## src/rtl/mst_arb_pkg.sv

```systemverilog
// Shared types and constants for the master-channel round-robin burst arbiter.
// BURST_DEFAULT of 256 words fills one 512-byte FT600 packet in 16-bit mode.
package mst_arb_pkg;

    typedef enum logic [0:0] {
        IDLE  = 1'b0,
        GRANT = 1'b1
    } arb_state_e;

    localparam int BURST_DEFAULT = 256;

    // Width of a channel index; never narrower than one bit.
    function automatic int ch_idx_w(input int n);
        return (n > 1) ? $clog2(n) : 1;
    endfunction

endpackage

```

## src/rtl/mst_rr_pick.sv

```systemverilog
// Combinational round-robin picker: first eligible channel scanning upward
// from ptr+1, wrapping modulo NCH, with ptr itself considered last.
module mst_rr_pick
    import mst_arb_pkg::*;
#(
    parameter int NCH = 4,
    localparam int IW = ch_idx_w(NCH)
) (
    input  logic [NCH-1:0] eligible,
    input  logic [IW-1:0]  ptr,
    output logic           any,
    output logic [IW-1:0]  idx
);

    logic [IW-1:0] cand;

    // Scan from the farthest offset down to the nearest so the nearest eligible
    // channel is the last to overwrite idx; NCH is a power of two so the index
    // wraps by plain truncation.
    always_comb begin
        any  = 1'b0;
        idx  = ptr;
        cand = ptr;
        for (int k = NCH; k >= 1; k--) begin
            cand = ptr + IW'(k);
            if (eligible[cand]) begin
                any = 1'b1;
                idx = cand;
            end
        end
    end

endmodule

```

## src/rtl/mst_ch_arb.sv

```systemverilog
// Round-robin burst arbiter feeding the master FIFO write path from NCH
// first-word-fall-through generator channels, up to BURST words per grant.
module mst_ch_arb
    import mst_arb_pkg::*;
#(
    parameter int NCH   = 4,
    parameter int DW    = 16,
    parameter int BURST = BURST_DEFAULT
) (
    input  logic                     clk,
    input  logic                     rst_n,
    input  logic [NCH-1:0]           ch_en,
    input  logic [NCH-1:0]           ch_rdy,
    input  logic [NCH*DW-1:0]        ch_dat,
    output logic [NCH-1:0]           ch_req,
    input  logic                     dn_req,
    output logic [DW-1:0]            dn_dat,
    output logic                     dn_vld,
    output logic [ch_idx_w(NCH)-1:0] dn_ch,
    output logic                     dn_eop,
    output logic                     busy
);

    localparam int IW = ch_idx_w(NCH);
    localparam int CW = $clog2(BURST) + 1;

    arb_state_e    state_q, state_d;
    logic [IW-1:0] ptr_q, ptr_d;
    logic [IW-1:0] gnt_q, gnt_d;
    logic [CW-1:0] cnt_q, cnt_d;
    logic [DW-1:0] dn_dat_q, dn_dat_d;
    logic          dn_vld_q, dn_vld_d;
    logic [IW-1:0] dn_ch_q, dn_ch_d;
    logic          dn_eop_q, dn_eop_d;
    logic          busy_q, busy_d;

    logic [NCH-1:0] elig;
    logic           pick_any;
    logic [IW-1:0]  pick_idx;
    logic           gnt_ok;
    logic           pop;

    assign elig   = ch_rdy & ch_en;
    assign gnt_ok = ch_rdy[gnt_q] & ch_en[gnt_q];
    assign pop    = (state_q == GRANT) & dn_req & gnt_ok;

    mst_rr_pick #(
        .NCH (NCH)
    ) u_pick (
        .eligible (elig),
        .ptr      (ptr_q),
        .any      (pick_any),
        .idx      (pick_idx)
    );

    // Pop strobe is combinational so the channel advances in the same cycle
    // its word is captured.
    always_comb begin
        ch_req        = '0;
        ch_req[gnt_q] = pop;
    end

    always_comb begin
        state_d  = state_q;
        ptr_d    = ptr_q;
        gnt_d    = gnt_q;
        cnt_d    = cnt_q;
        dn_dat_d = dn_dat_q;
        dn_ch_d  = dn_ch_q;
        dn_vld_d = 1'b0;
        dn_eop_d = 1'b0;

        case (state_q)
            IDLE: begin
                if (pick_any) begin
                    gnt_d   = pick_idx;
                    cnt_d   = '0;
                    state_d = GRANT;
                end
            end
            GRANT: begin
                // A pop on the quota word ends the grant even if the channel
                // drops ready afterwards.
                if (pop) begin
                    dn_dat_d = ch_dat[int'(gnt_q)*DW +: DW];
                    dn_ch_d  = gnt_q;
                    dn_vld_d = 1'b1;
                    cnt_d    = cnt_q + CW'(1);
                    if (cnt_q == CW'(BURST - 1)) begin
                        dn_eop_d = 1'b1;
                        ptr_d    = gnt_q;
                        state_d  = IDLE;
                    end
                end else if (!gnt_ok) begin
                    ptr_d   = gnt_q;
                    state_d = IDLE;
                end
            end
            default: begin
                state_d = IDLE;
            end
        endcase

        busy_d = (state_d == GRANT);
    end

    always_ff @(posedge clk or negedge rst_n) begin
        if (!rst_n) begin
            state_q  <= IDLE;
            ptr_q    <= IW'(NCH - 1);
            gnt_q    <= '0;
            cnt_q    <= '0;
            dn_dat_q <= '0;
            dn_vld_q <= 1'b0;
            dn_ch_q  <= '0;
            dn_eop_q <= 1'b0;
            busy_q   <= 1'b0;
        end else begin
            state_q  <= state_d;
            ptr_q    <= ptr_d;
            gnt_q    <= gnt_d;
            cnt_q    <= cnt_d;
            dn_dat_q <= dn_dat_d;
            dn_vld_q <= dn_vld_d;
            dn_ch_q  <= dn_ch_d;
            dn_eop_q <= dn_eop_d;
            busy_q   <= busy_d;
        end
    end

    assign dn_dat = dn_dat_q;
    assign dn_vld = dn_vld_q;
    assign dn_ch  = dn_ch_q;
    assign dn_eop = dn_eop_q;
    assign busy   = busy_q;

endmodule

```

## config.mk

```make
export PLATFORM = asap7
export DESIGN_NAME = mst_ch_arb
export DESIGN_NICKNAME = d
export VERILOG_FILES = /design/src/rtl/mst_arb_pkg.sv /design/src/rtl/mst_rr_pick.sv /design/src/rtl/mst_ch_arb.sv
export SDC_FILE = /design/constraint.sdc
export NUM_CORES = 1
export LEC_CHECK = 0
export BUFFER_PORTS_ARGS = -buffer_cell BUFx2_ASAP7_75t_R
export CAP_MARGIN = 20
export CORE_MARGIN = 2.5
export CORE_UTILIZATION = 51
export CORNER = BC
export CTS_CLUSTER_SIZE = 20
export DETAILED_ROUTE_END_ITERATION = 8
export PLACE_DENSITY = 0.79
export REMOVE_ABC_BUFFERS = 1
export SETUP_SLACK_MARGIN = 2.0
export SLEW_MARGIN = 20
export SYNTH_ARGS = -nofsm -noshare
export SYNTH_HDL_FRONTEND = slang
export SYNTH_SLANG_ARGS = --single-unit
```

## constraint.sdc

```tcl
# times in ps, capacitances in fF
create_clock -name clk -period 310 [get_ports clk]
set_input_delay 62 -clock clk [delete_from_list [all_inputs] [get_ports clk]]
set_output_delay 62 -clock clk [all_outputs]
set_load 1 [all_outputs]
```

==> summary.txt, run 1 <==
STA
  • WHS: 34.7 ps
  • Crit share post-route: 97.3%
  • Final Slew Violations: 0
  • Min Tclk post-route: 302 ps
  • Clk_skew: 3.61 ps
  • Achievable frequency: 3320 MHz
  • Final TNS setup: 0 ps
  • Count of final setup violators: 0
  • Setup ws final: 8.45 ps
  • Hold Vio Cnt, Final: 0
  • RSZ-0062 raised after global routing: false
  • Worst-margin pin slew: 119 ps
  • Max transition margin: 62.9%

Placed design
  • Buffers added on ports: 99
  • Dpl ws: 58.6 ps
  • Placement Cell Area: 43.9 um^2
  • GPL Wtd Cong: 0.530
  • Detailed placement HPWL: 749 um

Clock network
  • CTS Buffer Depth: 2
  • Cts hold-fix bufs: 0
  • Post-CTS Setup Inserts: 0
  • Clock Tree Root: BUFx2
  • H-Tree Depth: 2
  • Clock sink count: 34
  • TritonCTS buffer count: 5
  • Number of gates resized after cts: 0
  • CTS tree: built
  • Clk slew on worst S/H paths: 25 ps
  • Worst-Skew Late Latency: 39 ps

Routing
  • TritonRoute pass-1 iters: 4
  • DR vias/cell: 6.37
  • Residual DRC: 0
  • DR iter-0 viols: 74
  • Antenna-violating nets left: 0
  • Final WL: 933 um
  • M4 wire length: 173 um
  • Vias: 2,918
  • DR WL M3: 383 um
  • Routed M2 length: 316 um
  • WL/cell: 2.04 um

Critical path
  • Crit path DAT: 240 ps
  • R2R setup slack: 69 ps
  • CP Max Fanout: 26
  • R2r startpoint: gnt_q[1]$_DFFE_PN0P_
  • Crit start category: register
  • Reg-to-reg endpoint: cnt_q[8]$_DFFE_PN0P_
  • R2R depth: 7
  • CP required: 248 ps
  • Crit Path Class: reg2out
  • Worst setup EP type: output port

Power
  • Internal power: 0.600 mW
  • Peak supply drop: 5.56 mV
  • Clock network fraction of design power: 13.1%
  • Pwr dens: 21,600 nW/um^2
  • Psw: 0.367 mW
  • Sequential Power Share: 27.6%
  • Logic pwr share: 59.3%
  • Leak Pwr: 24.0 nW
  • Sw frac: 37.9%

Outcome
  • Run status: complete, no violations

Final layout
  • Nets@finish: 474
  • Synth-to-layout area growth: 28.6%
  • Final Instance Area: 44.8 um^2
  • Share of cells above drive strength 1: 53.3%
  • Fill count: 386
  • Final Util: 69.7%
  • N_diodes: 0

Hold path
  • HP Class: in2async

GRT
  • Number of global-route vias before repair: 2,748
  • Largest net degree at the start of global routing: 38
  • Total GRT Usage: 6.26%
  • First-pass GRT wire length: 1.43 mm
  • Global route overflow: 0

Logic synthesis
  • Area of the mapped netlist: 34.8 um^2
  • Area contributors post-synth: DFFASRHQNx1 37%, AO21x1 11%, AND2x2 9.5%
  • Ys async rst share: 100%
  • Yosys warns: 1
  • Seq/Total Area, Yosys: 37.0%
  • Top cell type by total area after synthesis: DFFASRHQNx1
  • Yosys reg bits: 34
  • Synth Instances: 273
  • Synth top area share: 37.0%
  • Synth Flop Type: DFFASRHQNx1
  • Netlist cell types: 35
  • Syn Area/Cell: 0.128 um^2

Job
  • Max-Cap Viols: 0

Floorplanning
  • Die W: 13.3 um
  • Die Y-Extent: 13.3 um
  • Rows: 29
  • Starting density of the core: 54.2%
  • I/O pins: 100
  • Die area: 176 um^2
  • Core region area: 64.3 um^2
## placed cells by master, fill, tap and decap left out, types with 3 or more instances in the layout
cell type / synthesis / final
TIEHIx1: 1 / 34
DFFASRHQNx1: 34 / 34
OA21x2: 7 / 7
INVx1: 27 / 27
NAND2x1: 5 / 5
AND2x2: 38 / 38
OR3x1: 8 / 8
AO21x1: 44 / 44
OR2x2: 18 / 18
OAI21x1: 7 / 7
AO21x2: 11 / 11
OA211x2: 17 / 17
BUFx3: 4 / 6
NOR2x1: 4 / 4
AND3x1: 13 / 13
BUFx2: 11 / 104
AOI21x1: 3 / 3
## cells in the mapped netlist, drive strengths merged (3+ instances only)
cell type and n:
AND3 13, OA21 7, OA211 17, BUF 19, AOI21 3, INV 29, AND2 38, AO21 55
OAI21 7, NOR2 4, OR2 18, NAND2 5, DFFASRHQN 34, OR3 8
## stage by stage
| step | total power, mW | instances |
|---|---|---|
| final | 0.968 | 458 |
| after detailed placement | 0.847 | 450 |
| after CTS | 0.972 | 458 |
| after global routing | 1.01 | 458 |
| after floorplan | 0.703 | 287 |
| after global placement | 0.842 | 450 |
## layer usage
layer  GRT usage, %  up-vias  share of wire (%)
M4             5.71       47                 19
M6                0        0                  0
M5             2.93        0                6.5
M7                0        -                  0
M1                -     1146                  -
M2             11.7     1525                 34
M3             10.9      200                 41
## worst max-delay path, stage by stage (launching register included)
cell and delay, ps:
DFFASRHQNx1 52, BUFx3 27, AND3x1 26, AO211x2 26, NAND3x2 11, INVx4 16
AND3x1 21, BUFx2 14
## power groups by stage
| stage | clock, mW | sequential, mW | combinational (mW) |
|---|---|---|---|
| after global placement | 0 | 0.271 | 0.571 |
| after floorplan | 0 | 0.290 | 0.413 |
| after global routing | 0.132 | 0.271 | 0.603 |
| after detailed placement | 0 | 0.272 | 0.575 |
| after CTS | 0.127 | 0.267 | 0.577 |
| final | 0.127 | 0.267 | 0.574 |
## kinds of logic after synthesis
group,Yosys count,synth area share (%)
buf+inv,48,9.04
flops,34,37.0
simple gates,92,24.0
other cells,1,0.126
compound gates,98,29.9
## layout make-up
| cell class | count | area, um^2 | area share, % |
|---|---|---|---|
| Clock buffer | 7 | 0.831 | 1.85 |
| Clock inverter | 1 | 0.0729 | 0.163 |
| Inverter | 29 | 1.33 | 2.96 |
| Multi-Input combinational cell | 190 | 18.8 | 41.9 |
| Sequential cell | 34 | 12.9 | 28.8 |
| Tap cell | 58 | 1.69 | 3.77 |
| Tie cell | 34 | 1.49 | 3.32 |
| Timing Repair Buffer | 105 | 7.74 | 17.3 |
## worst max-delay path by stage
stage                      to  slack (ps)                  from  cells after the start
finish              ch_req[3]           8  gnt_q[1]$_DFFE_PN0P_                      7
global route        ch_req[1]           4  gnt_q[1]$_DFFE_PN0P_                      7
CTS                 ch_req[3]          13  gnt_q[1]$_DFFE_PN0P_                      7
detailed placement  ch_req[3]          59             ch_rdy[0]                      7
global placement    ch_req[3]          60             ch_rdy[0]                      7
floorplan           ch_req[1]         -49  gnt_q[1]$_DFFE_PN0P_                      5
## sequential cells by signal, summed over array words and instances, names as in the netlist
name    count
dn_ch       2
dn_dat     16
ptr_q       2
dn_eop      1
gnt_q       2
busy        1
cnt_q       9
dn_vld      1
(Power assumes the default switching activity.)
==> inputs of run 2 (changes only) <==
--- a/config.mk
+++ b/config.mk
@@ -7,12 +7,13 @@
 export LEC_CHECK = 0
 export BUFFER_PORTS_ARGS = -buffer_cell BUFx2_ASAP7_75t_R
 export CAP_MARGIN = 20
+export CORE_ASPECT_RATIO = 0.7
 export CORE_MARGIN = 2.5
-export CORE_UTILIZATION = 51
+export CORE_UTILIZATION = 46
 export CORNER = BC
 export CTS_CLUSTER_SIZE = 20
 export DETAILED_ROUTE_END_ITERATION = 8
-export PLACE_DENSITY = 0.79
+export PLACE_DENSITY = 0.75
 export REMOVE_ABC_BUFFERS = 1
 export SETUP_SLACK_MARGIN = 2.0
 export SLEW_MARGIN = 20
==> constraint.sdc (replaced) <==
# times in ps, capacitances in fF
create_clock -name clk -period 270 [get_ports clk]
set_input_delay 54 -clock clk [delete_from_list [all_inputs] [get_ports clk]]
set_output_delay 54 -clock clk [all_outputs]
set_load 1 [all_outputs]
==> run 2 against run 1 <==
- global-route usage is 0.55 points lower
- utilization is 7.8 points lower
- sequential power is 13% higher
- via count is 1.8% lower
- final area hardly changed
- first-iteration DRC count is 35% lower
- critical path depth is 1 lower
- wire length is 0.86% lower
- clock skew hardly changed
- largest cell class unchanged
==> summary.txt, run 2 (synthesis results as in run 1) <==
Outcome
  • Run status: complete, no violations

Critical path
  • Critical path origin: gnt_q[1]$_DFFE_PN0P_
  • CP Max Fanout: 13
  • Critical path's top delay family: simple AND/OR/NAND/NOR gates
  • Crit path max-delay cell type: DFFASRHQNx1
  • R2r startpoint: gnt_q[1]$_DFFE_PN0P_
  • Crit start category: register
  • Crit Path Class: reg2out
  • Most used cell along the critical path: AND3x1
  • Worst setup EP type: output port
  • Crit-path cells: AND3x1 > AO211x2 > NAND3x2 > INVx4 > AND3x1 > BUFx2
  • CP max stage delay: 56 ps
  • CP required: 216 ps
  • Crit path DAT: 204 ps
  • Worst path bufs/invs: 2

STA
  • Achievable frequency: 3870 MHz
  • Min Tclk post-route: 258 ps
  • Worst-margin pin slew: 116 ps
  • Clk_skew: 3.66 ps
  • Final Slew Violations: 0
  • RSZ-0062 raised after global routing: false
  • Hold Vio Cnt, Final: 0
  • Setup ws final: 11.7 ps
  • Crit share post-route: 95.7%
  • Count of final setup violators: 0
  • Max transition margin: 63.8%

Clock network
  • Clk slew on worst S/H paths: 24 ps
  • Clock sink count: 34
  • Clock Tree Root: BUFx2
  • Worst-Skew Late Latency: 38 ps
  • TritonCTS buffer count: 5
  • H-Tree Depth: 2
  • CTS tree: built
  • Cts hold-fix bufs: 0
  • CTS Buffer Depth: 2

Floorplanning
  • Core region area: 72.4 um^2
  • Die Y-Extent: 12.3 um
  • I/O pins: 100
  • Die area: 189 um^2
  • Die W: 15.4 um
  • Rows: 26
  • Starting density of the core: 48.1%

Placed design
  • Dpl ws: 40.6 ps
  • GPL Wtd Cong: 0.538
  • Buffers added on ports: 99
  • Detailed placement HPWL: 744 um

Final layout
  • Nets@finish: 477
  • N_diodes: 0
  • Sequential Area: 12.9 um^2
  • Most common cell after layout, fill and taps aside: BUFx2
  • Synth-to-layout area growth: 28.7%
  • Multi-input logic area: 18.8 um^2
  • Commonest non-fill, non-tap cells in the layout: 105 x BUFx2, 44 x AO21x1, 38 x AND2x2, 34 x DFFASRHQNx1, 34 x TIEHIx1
  • Final Util: 61.9%
  • Fill count: 412
  • Share of cells above drive strength 1: 53.6%
  • Largest register FFs: 16

Power
  • Pwr dens: 24,700 nW/um^2
  • Clock network fraction of design power: 12.1%
  • Total Power: 1.11 mW
  • Sw frac: 37.4%
  • Leak Pwr: 24.1 nW
  • Logic pwr share: 60.6%
  • Peak supply drop: 8.27 mV
  • Internal power: 0.693 mW
  • Psw: 0.415 mW
  • Sequential Power Share: 27.3%

Hold path
  • HP Class: in2async

Job
  • Max-Cap Viols: 0

GRT
  • First-pass GRT wire length: 1.39 mm
  • Number of global-route vias before repair: 2,533
  • Global route overflow: 0
  • Largest net degree at the start of global routing: 36
  • Total GRT Usage: 5.72%

Routing
  • WL/cell: 2.03 um
  • Residual DRC: 0
  • TritonRoute pass-1 iters: 3
  • Antenna-violating nets left: 0
  • Final WL: 925 um
  • DR vias/cell: 6.30
  • Vias: 2,866
  • DR iter-0 viols: 48
==> run 2: through the flow <==
stage | TNS [ps] | hold WS, ps | cells | area, um^2
2_1_floorplan | -1654 | 28.2 | 287 | 34.5
3_3_place_gp | 0 | 39.4 | 444 | 43.7
3_5_place_dp | 0 | 40.3 | 444 | 43.7
4_1_cts | 0 | 33.1 | 452 | 44.6
5_1_grt | 0 | 29.9 | 455 | 44.8
6_report | 0 | 31.5 | 455 | 44.8
==> run 2: area by class of cell <==
cell class | count | share of cell area, %
sequential | 34 | 28.7
clock buffer | 8 | 1.89
multi-input combinational | 190 | 41.8
timing repair buffer | 108 | 17.8
tie | 34 | 3.32
tap | 52 | 3.38
inverter | 29 | 2.99
==> run 2: path summary, 6_finish.rpt <==
check                                       end  slack [ps]  cells after the start
setup / recovery                      ch_req[1]          12                      6
hold reg to reg            dn_ch[0]$_DFFE_PN0P_          41                      1
min in group clk           dn_ch[0]$_DFFE_PN0P_          41                      1
hold / removal             dn_ch[1]$_DFFE_PN0P_          32                      1
setup reg to reg           cnt_q[8]$_DFFE_PN0P_          53                      7
max in group asynchronous  ptr_q[1]$_DFFE_PN1P_         185                      1
==> run 2: what timing repair did <==
item | in CTS | in global routing
pin swaps | 0 | 0
setup buffers | 0 | 3
resized for setup | 1 | 0
setup endpoints to repair | 2 | 2
==> run 2: worst reg2reg max path: stages, from the launching register on <==
cell and delay (ps):
DFFASRHQNx1 56, AND3x1 27, AO211x2 26, NAND3x2 11
INVx4 12, BUFx3 24, AND4x2 31, AO221x2 17
==> run 2: per-layer routing <==
metal | track usage (%) | up-vias | routed length, um
M3 | 8.46 | 209 | 339
M5 | 2.50 | 0 | 61
M4 | 4.29 | 42 | 153
M2 | 13.2 | 1462 | 371
M6 | 0 | 0 | 0
M1 | - | 1153 | -
M7 | 0 | - | 0
==> run 2: power by group through the flow <==
stage / combinational [mW] / clock, mW / sequential, mW
finish: 0.672 / 0.134 / 0.302
global route: 0.708 / 0.140 / 0.306
detailed placement: 0.658 / 0 / 0.314
CTS: 0.660 / 0.135 / 0.308
floorplan: 0.475 / 0 / 0.332
global placement: 0.653 / 0 / 0.313
==> inputs of run 3 (changes only) <==
--- a/config.mk
+++ b/config.mk
@@ -7,7 +7,7 @@
 export LEC_CHECK = 0
 export BUFFER_PORTS_ARGS = -buffer_cell BUFx2_ASAP7_75t_R
 export CAP_MARGIN = 20
-export CORE_ASPECT_RATIO = 0.7
+export CORE_ASPECT_RATIO = 1.25
 export CORE_MARGIN = 2.5
 export CORE_UTILIZATION = 46
 export CORNER = BC
==> run 3 against run 2 <==
- sequential cell count is the same
- non-clock buffer count shrank 2
- clock skew shrank 0.25 ps
- register-to-register slack lost 5 ps
- final cell count grew 3.7%
- worst hold slack lost 1.9 ps
- critical endpoint is now ch_req[3]
==> summary.txt, run 3 (synthesis results as in run 1) <==
Floorplanning
  • Die W: 12.8 um
  • Core region area: 73.0 um^2
  • Starting density of the core: 47.8%
  • I/O pins: 100
  • Die Y-Extent: 14.7 um
  • Die area: 188 um^2
  • Rows: 35

Routing
  • DR vias/cell: 6.15
  • Vias: 2,901
  • Residual DRC: 0
  • Final WL: 896 um
  • TritonRoute pass-1 iters: 4
  • Antenna-violating nets left: 0
  • WL/cell: 1.90 um
  • DR iter-0 viols: 75

Clock network
  • TritonCTS buffer count: 5
  • Cts hold-fix bufs: 0
  • CTS Buffer Depth: 2
  • Worst-Skew Late Latency: 38 ps
  • Clock Tree Root: BUFx2
  • Clk slew on worst S/H paths: 23 ps
  • Clock sink count: 34
  • CTS tree: built
  • H-Tree Depth: 2

STA
  • Worst-margin pin slew: 115 ps
  • Hold Vio Cnt, Final: 0
  • Max transition margin: 64.0%
  • Crit share post-route: 95.7%
  • Achievable frequency: 3870 MHz
  • RSZ-0062 raised after global routing: false
  • Min Tclk post-route: 258 ps
  • Setup ws final: 11.5 ps
  • Count of final setup violators: 0
  • Clk_skew: 3.41 ps
  • Final Slew Violations: 0
  • WHS: 29.7 ps

Final layout
  • Nets@finish: 476
  • Most common cell after layout, fill and taps aside: BUFx2
  • Largest register FFs: 16
  • Sequential Area: 12.9 um^2
  • Share of cells above drive strength 1: 53.5%
  • Commonest non-fill, non-tap cells in the layout: 104 x BUFx2, 44 x AO21x1, 38 x AND2x2, 34 x DFFASRHQNx1, 34 x TIEHIx1
  • Synth-to-layout area growth: 30.0%
  • Multi-input logic area: 18.8 um^2
  • Fill count: 463
  • N_diodes: 0
  • Final Instance Area: 45.3 um^2

Critical path
  • Crit start category: register
  • Worst setup EP type: output port
  • Crit path DAT: 205 ps
  • CP required: 216 ps
  • R2R setup slack: 48 ps
  • CP Max Fanout: 13
  • Crit Path Class: reg2out

Power
  • Sequential Power Share: 27.6%
  • Total Power: 1.10 mW
  • Clock network fraction of design power: 12.3%
  • Pwr dens: 24,300 nW/um^2
  • Logic pwr share: 60.1%
  • Peak supply drop: 5.80 mV
  • Internal power: 0.692 mW
  • Sw frac: 37.2%
  • Leak Pwr: 24.0 nW
  • Psw: 0.410 mW

GRT
  • Global route overflow: 0
  • Grt M2 use: 8.96%
  • Global routing's busiest layer: M3
  • M4 GRT Util: 5.11%
  • M3 usage: 10.4%
  • Largest net degree at the start of global routing: 35
  • Total GRT Usage: 5.63%
  • Number of global-route vias before repair: 2,815
  • First-pass GRT wire length: 1.37 mm

Placed design
  • GPL Wtd Cong: 0.546
  • Detailed placement HPWL: 723 um
  • Dpl ws: 34.6 ps
  • Placement Cell Area: 44.2 um^2
  • Buffers added on ports: 99

Hold path
  • HP Class: in2async

Job
  • Max-Cap Viols: 0

Outcome
  • Run status: complete, no violations
[run 3: cell types whose count changed in the layout (fill, tap and decap cells not counted)]
| cell | previous run | this run |
|---|---|---|
| BUFx8 | 1 | 3 |
| BUFx2 | 105 | 104 |
| INVx4 | 1 | 0 |
| BUFx3 | 9 | 7 |
| INVx5 | 0 | 1 |
| INVx3 | 1 | 0 |
| BUFx12 | 1 | 0 |
| INVx2 | 0 | 2 |
[run 3: final timing paths]
kind / start / to / depth (start not counted)
min in group clk: dn_ch[0]$_DFFE_PN0P_ / dn_ch[0]$_DFFE_PN0P_ / 1
max in group asynchronous: rst_n / ptr_q[0]$_DFFE_PN1P_ / 1
max reg2reg: gnt_q[1]$_DFFE_PN0P_ / cnt_q[1]$_DFFE_PN0P_ / 6
max: gnt_q[1]$_DFFE_PN0P_ / ch_req[3] / 6
min reg2reg: dn_ch[0]$_DFFE_PN0P_ / dn_ch[0]$_DFFE_PN0P_ / 1
min: rst_n / dn_ch[1]$_DFFE_PN0P_ / 1
[run 3: power by group through the flow]
stage	clock [mW]	combinational (mW)	sequential, mW
floorplan	0	0.475	0.332
global placement	0	0.652	0.310
detailed placement	0	0.656	0.310
CTS	0.138	0.662	0.305
global route	0.143	0.699	0.308
finish	0.136	0.662	0.304
[run 3: what timing repair did]
action | in CTS | in global routing
gates cloned | 0 | 1
setup endpoints to repair | 2 | 2
gates resized for setup | 1 | 0
setup buffers | 1 | 1
pin swaps | 0 | 1
[run 3: routing by layer]
metal,part of all wire (%),vias up,wire length (um)
M5,11,0,96
M6,0,0,0
M1,-,1150,-
M2,28,1476,255
M4,18,61,161
M3,43,214,382
M7,0,-,0
[run 3: final cells by class]
class,instances,area share [%]
Multi-Input combinational cell,190,41.4
Inverter,29,2.96
Sequential cell,34,28.5
Timing Repair inverter,1,0.129
Tap cell,70,4.51
Clock buffer,8,1.96
Tie cell,34,3.28
Timing Repair Buffer,106,17.3
[run 3: worst max-delay path, stage by stage, from the launching register on]
cell         delay, ps
DFFASRHQNx1         54
AND3x1              23
AO211x2             25
NAND3x2             14
INVx5               12
AND3x1              19
BUFx2               15
[run 3: stage by stage]
step	util, %	instances	TNS [ps]
floorplan	-	287	-1654
global placement	60.5	461	0
detailed placement	60.5	461	0
CTS	61.9	470	0
global route	62.1	472	0
finish	62.1	472	0
